File: config.mk
export PLATFORM = asap7
export DESIGN_NAME = parking_occupancy
export DESIGN_NICKNAME = d
export VERILOG_FILES = /design/src/rtl/occ_pkg.sv /design/src/rtl/edge_detect.sv /design/src/rtl/parking_occupancy.sv
export SDC_FILE = /design/constraint.sdc
export NUM_CORES = 1
export LEC_CHECK = 0
export BUFFER_PORTS_ARGS = -buffer_cell BUFx2_ASAP7_75t_R
export CAP_MARGIN = 30
export CORE_ASPECT_RATIO = 0.6
export CORE_MARGIN = 2
export CORE_UTILIZATION = 42
export CORNER = BC
export CTS_BUF_LIST = BUFx4_ASAP7_75t_R BUFx8_ASAP7_75t_R
export DETAILED_ROUTE_END_ITERATION = 10
export PLACE_DENSITY = 0.77
export RECOVER_POWER = 100
export SETUP_SLACK_MARGIN = 10.0
export SLEW_MARGIN = 10
export SYNTH_ARGS = -nofsm -noshare
export SYNTH_HDL_FRONTEND = slang
export SYNTH_HIERARCHICAL = 1
export SYNTH_MINIMUM_KEEP_SIZE = 0
export SYNTH_SLANG_ARGS = --single-unit
File: constraint.sdc
# times in ps, capacitances in fF
create_clock -name clock -period 390 [get_ports clock]
set_input_delay 19.5 -clock clock [delete_from_list [all_inputs] [get_ports clock]]
set_output_delay 19.5 -clock clock [all_outputs]
set_load 2 [all_outputs]
File: src/rtl/occ_pkg.sv
// Shared types and limits for the parking occupancy counter.
package occ_pkg;

    typedef enum logic [1:0] {
        EMPTY     = 2'd0,
        AVAILABLE = 2'd1,
        FULL      = 2'd2
    } occ_status_t;

    localparam int MAX_LANES = 8;
    // Wide enough to hold a per-cycle event count across all lanes.
    localparam int EVENT_W = $clog2(MAX_LANES + 1);

endpackage

File: src/rtl/edge_detect.sv
// Per-bit rising-edge detector; history resets to ones so a level already
// high when reset releases does not produce an event.
module edge_detect #(
    parameter int WIDTH = 1
) (
    input  logic             clock,
    input  logic             reset,
    input  logic [WIDTH-1:0] level,
    output logic [WIDTH-1:0] rise
);

    logic [WIDTH-1:0] history;

    always_ff @(posedge clock) begin
        if (reset) begin
            history <= '1;
        end else begin
            history <= level;
        end
    end

    assign rise = level & ~history;

endmodule

File: src/rtl/parking_occupancy.sv
// Lot occupancy counter: counts entry/exit sensor edges over all lanes,
// clamps to 0..CAPACITY with sticky error flags, and tracks lot status.
module parking_occupancy
    import occ_pkg::*;
#(
    parameter int  LANES     = 2,
    parameter int  CAPACITY  = 25,
    parameter int  NEAR_FULL = CAPACITY - 2,
    localparam int COUNT_W   = $clog2(CAPACITY + 1)
) (
    input  logic               clock,
    input  logic               reset,
    input  logic [LANES-1:0]   enter,
    input  logic [LANES-1:0]   exit,
    input  logic               load,
    input  logic [COUNT_W-1:0] load_value,
    input  logic               clear_err,
    output logic [COUNT_W-1:0] count,
    output logic [COUNT_W-1:0] free,
    output occ_status_t        status,
    output logic               full,
    output logic               empty,
    output logic               near_full,
    output logic               overflow_err,
    output logic               underflow_err
);

    localparam int                  SUM_W = COUNT_W + 4;
    localparam logic [COUNT_W-1:0]  CAP_C = COUNT_W'(CAPACITY);
    localparam logic [COUNT_W-1:0]  NF_C  = COUNT_W'(NEAR_FULL);
    localparam logic signed [SUM_W-1:0] CAP_S = SUM_W'(CAPACITY);

    logic [LANES-1:0]        enter_rise;
    logic [LANES-1:0]        exit_rise;
    logic [EVENT_W-1:0]      enter_cnt;
    logic [EVENT_W-1:0]      exit_cnt;
    logic signed [SUM_W-1:0] sum;
    logic [COUNT_W-1:0]      count_next;
    occ_status_t             status_next;
    logic                    set_ovf;
    logic                    set_unf;

    edge_detect #(.WIDTH(LANES)) u_enter_edge (
        .clock (clock),
        .reset (reset),
        .level (enter),
        .rise  (enter_rise)
    );

    edge_detect #(.WIDTH(LANES)) u_exit_edge (
        .clock (clock),
        .reset (reset),
        .level (exit),
        .rise  (exit_rise)
    );

    always_comb begin
        enter_cnt = '0;
        exit_cnt  = '0;
        for (int i = 0; i < LANES; i++) begin
            enter_cnt = enter_cnt + EVENT_W'(enter_rise[i]);
            exit_cnt  = exit_cnt + EVENT_W'(exit_rise[i]);
        end
        sum = $signed({{(SUM_W-COUNT_W){1'b0}}, count})
            + $signed({{(SUM_W-EVENT_W){1'b0}}, enter_cnt})
            - $signed({{(SUM_W-EVENT_W){1'b0}}, exit_cnt});

        count_next = count;
        set_ovf    = 1'b0;
        set_unf    = 1'b0;
        // A load discards this cycle's events; edge history still advances.
        if (load) begin
            if (load_value > CAP_C) begin
                count_next = CAP_C;
                set_ovf    = 1'b1;
            end else begin
                count_next = load_value;
            end
        end else if (sum > CAP_S) begin
            count_next = CAP_C;
            set_ovf    = 1'b1;
        end else if (sum[SUM_W-1]) begin
            count_next = '0;
            set_unf    = 1'b1;
        end else begin
            count_next = sum[COUNT_W-1:0];
        end

        if (count_next == '0) begin
            status_next = EMPTY;
        end else if (count_next == CAP_C) begin
            status_next = FULL;
        end else begin
            status_next = AVAILABLE;
        end
    end

    always_ff @(posedge clock) begin
        if (reset) begin
            count         <= '0;
            status        <= EMPTY;
            overflow_err  <= 1'b0;
            underflow_err <= 1'b0;
        end else begin
            count         <= count_next;
            status        <= status_next;
            // A new error in the same cycle as clear_err keeps the flag set.
            overflow_err  <= set_ovf | (overflow_err & ~clear_err);
            underflow_err <= set_unf | (underflow_err & ~clear_err);
        end
    end

    assign free      = CAP_C - count;
    assign full      = (count == CAP_C);
    assign empty     = (count == '0);
    assign near_full = (count >= NF_C);

endmodule

== Word-level counts from Yosys, hierarchy flattened ==
Index checks and enable logic that the tools add are counted.

* Register bits: 13
* Input bits: 13
* Output and inout bits: 17
* Logic and storage cells: 39

* Add/subtract/negate cells: 5
* $lt $le $gt $ge: 3
* Equal/unequal tests: 2
* Muxes and demuxes: 11
* Bitwise gates (word level): 9
* Reduce and logical (&&, ||, !) cells: 3

{| class="wikitable"
|+ Operators by type and width
! operator !! number
|-
| $mux 5 || 4
|-
| $eq 5x5->1 const B || 2
|-
| $logic_not 5->1 || 2
|-
| $gt 7x6->1 const B || 1
|-
| $sub 6x2->7 || 1
|-
| $add 5x2->6 || 1
|-
| $mux 1 || 6
|-
| $ge 5x5->1 const B || 1
|-
| $gt 5x5->1 const B || 1
|-
| $sub 5x5->5 const A || 1
|-
| $add 1x1->2 || 2
|-
| $and 2x2->2 || 2
|-
| $not 2->2 || 2
|-
| $and 1x1->1 || 2
|-
| $mux 2 || 1
|-
| $or 1x1->1 || 2
|-
| $reduce_or 2->1 || 1
|-
| $not 1->1 || 1
|}

== Longest topological paths before layout ==
Gate-level depths: netlist (run 1).

* Depth after elaboration: 10
* Depth in mapped cells: 13
* Mapped depth without buffers: 13

== By module ==
Netlist (run 1), hierarchy kept.

{| class="wikitable"
|+ Modules (own cells, without submodules)
! module !! times used !! cells an instance !! area each (um^2) !! sequential area each (um^2)
|-
| parking_occupancy || 1 || 100 || 11.810 || 2.624
|-
| edge_detect || 2 || 6 || 0.933 || 0.583
|}

== Least setup slack after synthesis (run 1) ==
OpenSTA, ideal clock, no wires.

* Path type: flip-flop to flip-flop
* Start: reg u_exit_edge.history[0]
* End: reg overflow_err
* Library setup time: 15.4 ps
* Arrival time: 326.8 ps
* Data required time: 374.6 ps
* Setup slack: 47.8 ps
* Cell stages (with the launch flop): 13
* Path buffers: 0
* Period minus slack after synthesis: 342.2 ps
* Cells stage by stage: DFFHQNx1 > AND2x2 > INVx1 > FAx1 > FAx1 > NAND2x1 > FAx1 > XNOR2x2 > XNOR2x2 > AO221x1 > AO21x2 > OA211x2 > NOR2x1

* Cells in the longest elaborated chain, start to end: 8

{| class="wikitable"
|+ Ends and longest elaborated chain
! what !! RTL line !! text
|-
| start, declared || edge_detect.sv:12 || <nowiki>logic [WIDTH-1:0] history;</nowiki>
|-
| start signal, assigned || edge_detect.sv:18 || <nowiki>history <= level;</nowiki>
|-
| $not 2->2 || edge_detect.sv:22 || <nowiki>assign rise = level & ~history;</nowiki>
|-
| $and 2x2->2 || edge_detect.sv:22 ||
|-
| named net exit_rise[0] || parking_occupancy.sv:34 || <nowiki>logic [LANES-1:0] exit_rise;</nowiki>
|-
| $add 1x1->2 || parking_occupancy.sv:62 || <nowiki>exit_cnt = exit_cnt + EVENT_W'(exit_rise[i]);</nowiki>
|-
| $sub 6x2->7 || parking_occupancy.sv:66 || <nowiki>- $signed({{(SUM_W-EVENT_W){1'b0}}, exit_cnt});</nowiki>
|-
| $gt 7x6->1 || parking_occupancy.sv:79 || <nowiki>end else if (sum > CAP_S) begin</nowiki>
|-
| $mux 1 || parking_occupancy.sv:79 ||
|-
| $mux 1 || parking_occupancy.sv:72 || <nowiki>if (load) begin</nowiki>
|-
| $or 1x1->1 || parking_occupancy.sv:108 || <nowiki>overflow_err <= set_ovf | (overflow_err & ~clear_err);</nowiki>
|-
| end signal, assigned || parking_occupancy.sv:108 ||
|-
| end, declared || parking_occupancy.sv:24 || <nowiki>output logic overflow_err,</nowiki>
|}

The timed path passes the listed nets, and every way through them passes these cells.
A chain may end at the register's enable or synchronous reset.

== Worst setup path after layout (run 1) ==
Ends and elaborated chain as after synthesis.

==> flow_summary.ini, run 1 <==
[timing]
finClkSkew_ps = 1.97
fin_crit_ps = 360
worst_pin_slew_ps = 70.1
fin_crit_sh = 0.924
maxClockFrequency_mhz = 2780
drv_slew = 0
final-hold-violation-count = 0
timing.final.ws_setup_ps = 29.8
setup_viol = 0
timing.setup.tns_ps = 0
rsz0062_at_grt = no
relSlewSlack = 0.781

[synthesis]
synth_area_leaders = DFFHQNx1, XNOR2x2, INVx1
yosysTopAreaCellShare = 0.277
yosys.area_share.simple = 0.288
ys_warn_count = 34
avgSynthCellArea_um2 = 0.122
yosysTopAreaCell = DFFHQNx1
ys_seq_elements = 13
synthArstFlopShare = 0
synthAdderAreaFrac = 0.0448
netlist-cell-type-count = 31
synth_xor_area_frac = 0.0821
ys_seq_area_frac = 0.277
ys_top_cells_by_count = INVx1, DFFHQNx1, AND2x2, NAND2x1
synth_comb_area_leader = simple AND/OR/NAND/NOR gates
synth_area_um2 = 13.7
synth_compound_area_frac = 0.182
syn_nets = 128
synth.most_common_cell = INVx1
synth_flop_cell = DFFHQNx1
syn-instance-count = 112

[clock_tree]
insertion_delay_ps = 37
clock_tree.root_cell = BUFx4
htree_num_levels = 1
numCtsBuffers = 3
path_clk_slew_ps = 14
clock-sinks = 13
clock_path_buffers = 2
cts_tree = done

[routing]
drc_errors = 0
wl_m4_um = 28
wl_m2_um = 96
via_per_inst = 5.70
post_drt_wl_per_cell_um = 1.58
ant_nets = 0
dr.pass1.iters = 2
drtIter0Drc = 11
route.m3.wl_um = 124
routed_wl_um = 271
vias = 980

[power]
p_leak_nw = 10.5
vdd_drop_max_mv = 1.87
p_per_area_nw_per_um2 = 11200

[cells_and_area]
syn_to_final_growth_pct = 21.0
nets = 159
nFillCells = 165
diodes = 0
final_util = 0.560
drive_gt1_frac = 0.493

[global_routing]
grt_pass1_wl_um = 450
grt_pass1_vias = 988
grt_usage = 0.0371
grt_max_degree = 12
grt_overflow = 0

[critical_path]
crit_path_start = u_exit_edge/history[0]
r2r_cells = 12
crit_type = reg -> reg
rrSetupSlack_ps = 30
cp_max_fo = 5
start_kind = flop
end_kind = flop
cp.arrival_ps = 388
timing.rr.start = u_exit_edge/history[0]
reg2reg_to = overflow_err
endpoint = overflow_err
crit_required_ps = 418

[floorplan]
die_w_um = 11.4
ios = 30
start_util = 0.463
die_area_um2 = 95.7
die_h_um = 8.42
fp-row-count = 15
core_area_um2 = 29.5

[run_status]
status = finished clean

[place]
dp_hpwl_um = 235
port_buffers = 29
place_congestion = 0.495
dp_slack_ps = 33.9

[worst_hold_path]
worstHoldPathType = in -> reg

[flow_run]
maxCapViolations = 0
[cell type report]
| class | count | area [µm²] | share of cell area |
|---|---|---|---|
| Timing Repair Buffer | 33 | 2.41 | 0.145 |
| Sequential cell | 13 | 3.79 | 0.229 |
| Inverter | 21 | 0.919 | 0.0555 |
| Multi-Input combinational cell | 71 | 8.15 | 0.493 |
| Tap cell | 30 | 0.875 | 0.0529 |
| Clock buffer | 4 | 0.408 | 0.0247 |
[worst max-delay path, stage by stage (launching register included)]
cell and delay (ps):
DFFHQNx1 36, AND2x2 15, INVx1 9, FAx1 61, FAx1 41, NAND2x1 14
FAx1 27, XNOR2x2 28, XNOR2x2 25, AO221x1 25, AO21x1 28, OA211x2 33
NOR2x1 8
[per-stage QoR]
stage	hold slack, ps	total power [mW]	area [µm²]	instances
5_1_grt	2.68	0.193	16.5	172
3_5_place_dp	37.0	0.147	15.9	164
6_report	1.44	0.186	16.5	172
4_1_cts	0.815	0.189	16.6	172
2_1_floorplan	24.0	0.133	13.7	112
3_3_place_gp	36.5	0.146	15.9	164
[placed cells by master, fill, tap and decap left out]
| master | synthesis | final |
|---|---|---|
| BUFx2 | 3 | 33 |
| INVx1 | 18 | 21 |
| DFFHQNx1 | 13 | 13 |
| AND2x2 | 8 | 8 |
| NAND2x1 | 7 | 7 |
| XNOR2x2 | 6 | 6 |
| AOI21x1 | 6 | 6 |
| AO21x1 | 4 | 5 |
| NOR2x1 | 5 | 5 |
| OR2x2 | 5 | 5 |
| OA21x2 | 4 | 4 |
| BUFx4 | 0 | 4 |
| AND4x2 | 3 | 3 |
| OAI21x1 | 3 | 3 |
| OR3x1 | 3 | 3 |
| FAx1 | 3 | 3 |
| AND4x1 | 2 | 2 |
| OA211x2 | 2 | 2 |
| AND2x4 | 1 | 1 |
| XOR2x2 | 1 | 1 |
| OR3x4 | 1 | 1 |
| AND5x2 | 1 | 1 |
| AO221x1 | 1 | 1 |
| AND3x1 | 1 | 1 |
| OR4x2 | 1 | 1 |
| NAND3x1 | 1 | 1 |
| AOI221x1 | 1 | 1 |
[registers in the layout (all words and copies together) (netlist names)]
signal and count:
u_enter_edge/history 2, count 5, underflow_err 1, status 2
u_exit_edge/history 2, overflow_err 1
[worst min path at each step]
stage                  start                 endpoint  slack [ps]  cells after the start
2_1_floorplan          reset  u_enter_edge/history[0]          24                      1
3_3_place_gp         exit[1]   u_exit_edge/history[1]          37                      2
3_5_place_dp         exit[1]   u_exit_edge/history[1]          37                      2
4_1_cts                reset                 count[2]         0.8                      2
5_1_grt        load_value[2]                 count[2]           3                      3
6_report               reset                 count[2]           1                      2
[power breakdown]
group | internal, mW | total (mW) | switching [mW]
clock network | 0.0244 | 0.0412 | 0.0168
logic | 0.0417 | 0.0797 | 0.0381
registers | 0.0574 | 0.0651 | 0.00769
[repair_timing]
| item | 4_1_cts | 5_1_grt |
|---|---|---|
| hold endpoints to repair | 4 | 0 |
| hold buffers | 4 | 0 |
| gates resized for setup | 0 | 0 |
| setup buffers | 0 | 0 |
[cells by family after synthesis]
logic type,after synthesis
AND/OR/NAND/NOR,39
buffers and inverters,28
AO/OA/AOI/OAI,22
flip-flops,13
XOR/XNOR,7
adder cells (fa/ha/maj),3
[per-layer routing]
metal | GRT usage | part of all wire | vias to the layer above
M3 | 0.0700 | 0.46 | 55
M4 | 0.0227 | 0.10 | 24
M7 | 0 | 0 | -
M5 | 0.0139 | 0.074 | 0
M6 | 0 | 0 | 0
M2 | 0.0750 | 0.35 | 491
M1 | - | - | 410
(Power assumes the default switching activity.)
==> run 2, diff against run 1 <==
CTS_BUF_LIST = BUFx8_ASAP7_75t_R   (was BUFx4_ASAP7_75t_R BUFx8_ASAP7_75t_R)
==> run 2 against run 1 <==
  * Via count shrank 1.1%
  * Fmax shrank 0.14%
  * Utilization shrank 0.44 points
  * Clock-buffer cell count shrank 1
  * Clock skew shrank 0.50 ps
  * Critical path depth is the same
  * Clock power grew 32%
  * Critical path type unchanged
  * Critical endpoint unchanged
  * Largest cell class unchanged
==> flow_summary.ini, run 2 (synthesis results as in run 1) <==
[routing]
drc_errors = 0
wl_m2_um = 95
post_drt_wl_per_cell_um = 1.65
dr.pass1.iters = 3
routed_wl_um = 278
ant_nets = 0
wl_m4_um = 32
drtIter0Drc = 10
route.m3.wl_um = 131
via_per_inst = 5.77
vias = 969

[critical_path]
end_kind = flop
cp_max_fo = 5
cp.arrival_ps = 384
crit_type = reg -> reg
timing.rr.start = u_exit_edge/history[0]
crit_required_ps = 413
start_kind = flop
crit_path_start = u_exit_edge/history[0]

[timing]
fin_crit_ps = 361
drv_slew = 0
relSlewSlack = 0.781
setup_viol = 0
fin_crit_sh = 0.925
maxClockFrequency_mhz = 2770
holdWs_ps = 1.34
worst_pin_slew_ps = 70.1
finClkSkew_ps = 1.47
rsz0062_at_grt = no
timing.setup.tns_ps = 0
final-hold-violation-count = 0

[floorplan]
die_w_um = 11.4
fp-row-count = 15
start_util = 0.463
die_h_um = 8.42
core_area_um2 = 29.5
die_area_um2 = 95.7
ios = 30

[place]
place_congestion = 0.495
port_buffers = 29
dp_hpwl_um = 235
dpl_cell_area_um2 = 15.9

[clock_tree]
cts.repair.resized = 0
clock_tree.root_cell = BUFx8
path_clk_slew_ps = 10
numCtsBuffers = 3
htree_num_levels = 1
insertion_delay_ps = 33
cts_setup_buffers = 0
clock-sinks = 13
clock_path_buffers = 2
cts_tree = done
ctsHoldBuffers = 0

[cells_and_area]
final_common_cell = BUFx2
nets = 155
final_util = 0.556
seq_area_um2 = 3.79
diodes = 0
drive_gt1_frac = 0.471
multi_input_area_um2 = 8.15
nFillCells = 168
largest_reg_flops = 5
top_register = count
final_cell_mix = BUFx2, INVx1, DFFHQNx1
final_area_um2 = 16.4
syn_to_final_growth_pct = 20.0

[power]
vdd_drop_max_mv = 2.60
p_leak_nw = 10.5
p_per_area_nw_per_um2 = 12100

[global_routing]
grt_pass1_wl_um = 455
grt_overflow = 0
grt_pass1_vias = 972
grt_usage = 0.0378
grt_max_degree = 12

[run_status]
status = finished clean

[worst_hold_path]
worstHoldPathType = in -> reg
hold_start = enter[1]

[flow_run]
maxCapViolations = 0
## run 2: cell count changes in the layout (fill, tap and decap cells not counted), sizes merged
cell / delta
INV: +1
BUF: -5
## run 2: final timing paths
kind                        endpoint  slack, ps  depth (start not counted)
max                     overflow_err         29                         12
min          u_enter_edge/history[1]          1                          2
max reg2reg             overflow_err         29                         12
min reg2reg            underflow_err         53                          2
## run 2: stage by stage
step,power [mW],std cells,worst slack [ps]
detailed placement,0.147,164,33.9
floorplan,0.133,112,47.8
finish,0.199,168,29.3
global route,0.205,168,14.9
CTS,0.201,168,35.5
global placement,0.146,164,40.3
## run 2: critical path, cell delays in order (launching register included)
cell	delay, ps
DFFHQNx1	35
AND2x2	15
INVx1	9
FAx1	61
FAx1	41
NAND2x1	14
FAx1	27
XNOR2x2	28
XNOR2x2	25
AO221x1	25
AO21x1	28
OA211x2	33
NOR2x1	8
## run 2: layout make-up
| type | instances | share of cell area |
|---|---|---|
| Timing Repair Buffer | 29 | 0.129 |
| Tap cell | 30 | 0.0533 |
| Clock inverter | 1 | 0.00266 |
| Clock buffer | 3 | 0.0320 |
| Multi-Input combinational cell | 71 | 0.496 |
| Sequential cell | 13 | 0.231 |
| Inverter | 21 | 0.0560 |
## run 2: power breakdown
part	internal [mW]	switching (mW)	total, mW	leakage (nW)
Combinational	0.0410	0.0382	0.0792	8.01
Clock	0.0354	0.0191	0.0545	0.473
Sequential	0.0576	0.00772	0.0653	2.00
## run 2: metal layers
metal	vias up	GRT usage	part of all wire
M7	-	0	0
M6	0	0	0
M5	0	0.0121	0.065
M4	25	0.0261	0.12
M3	62	0.0730	0.47
M2	480	0.0739	0.34
M1	402	-	-
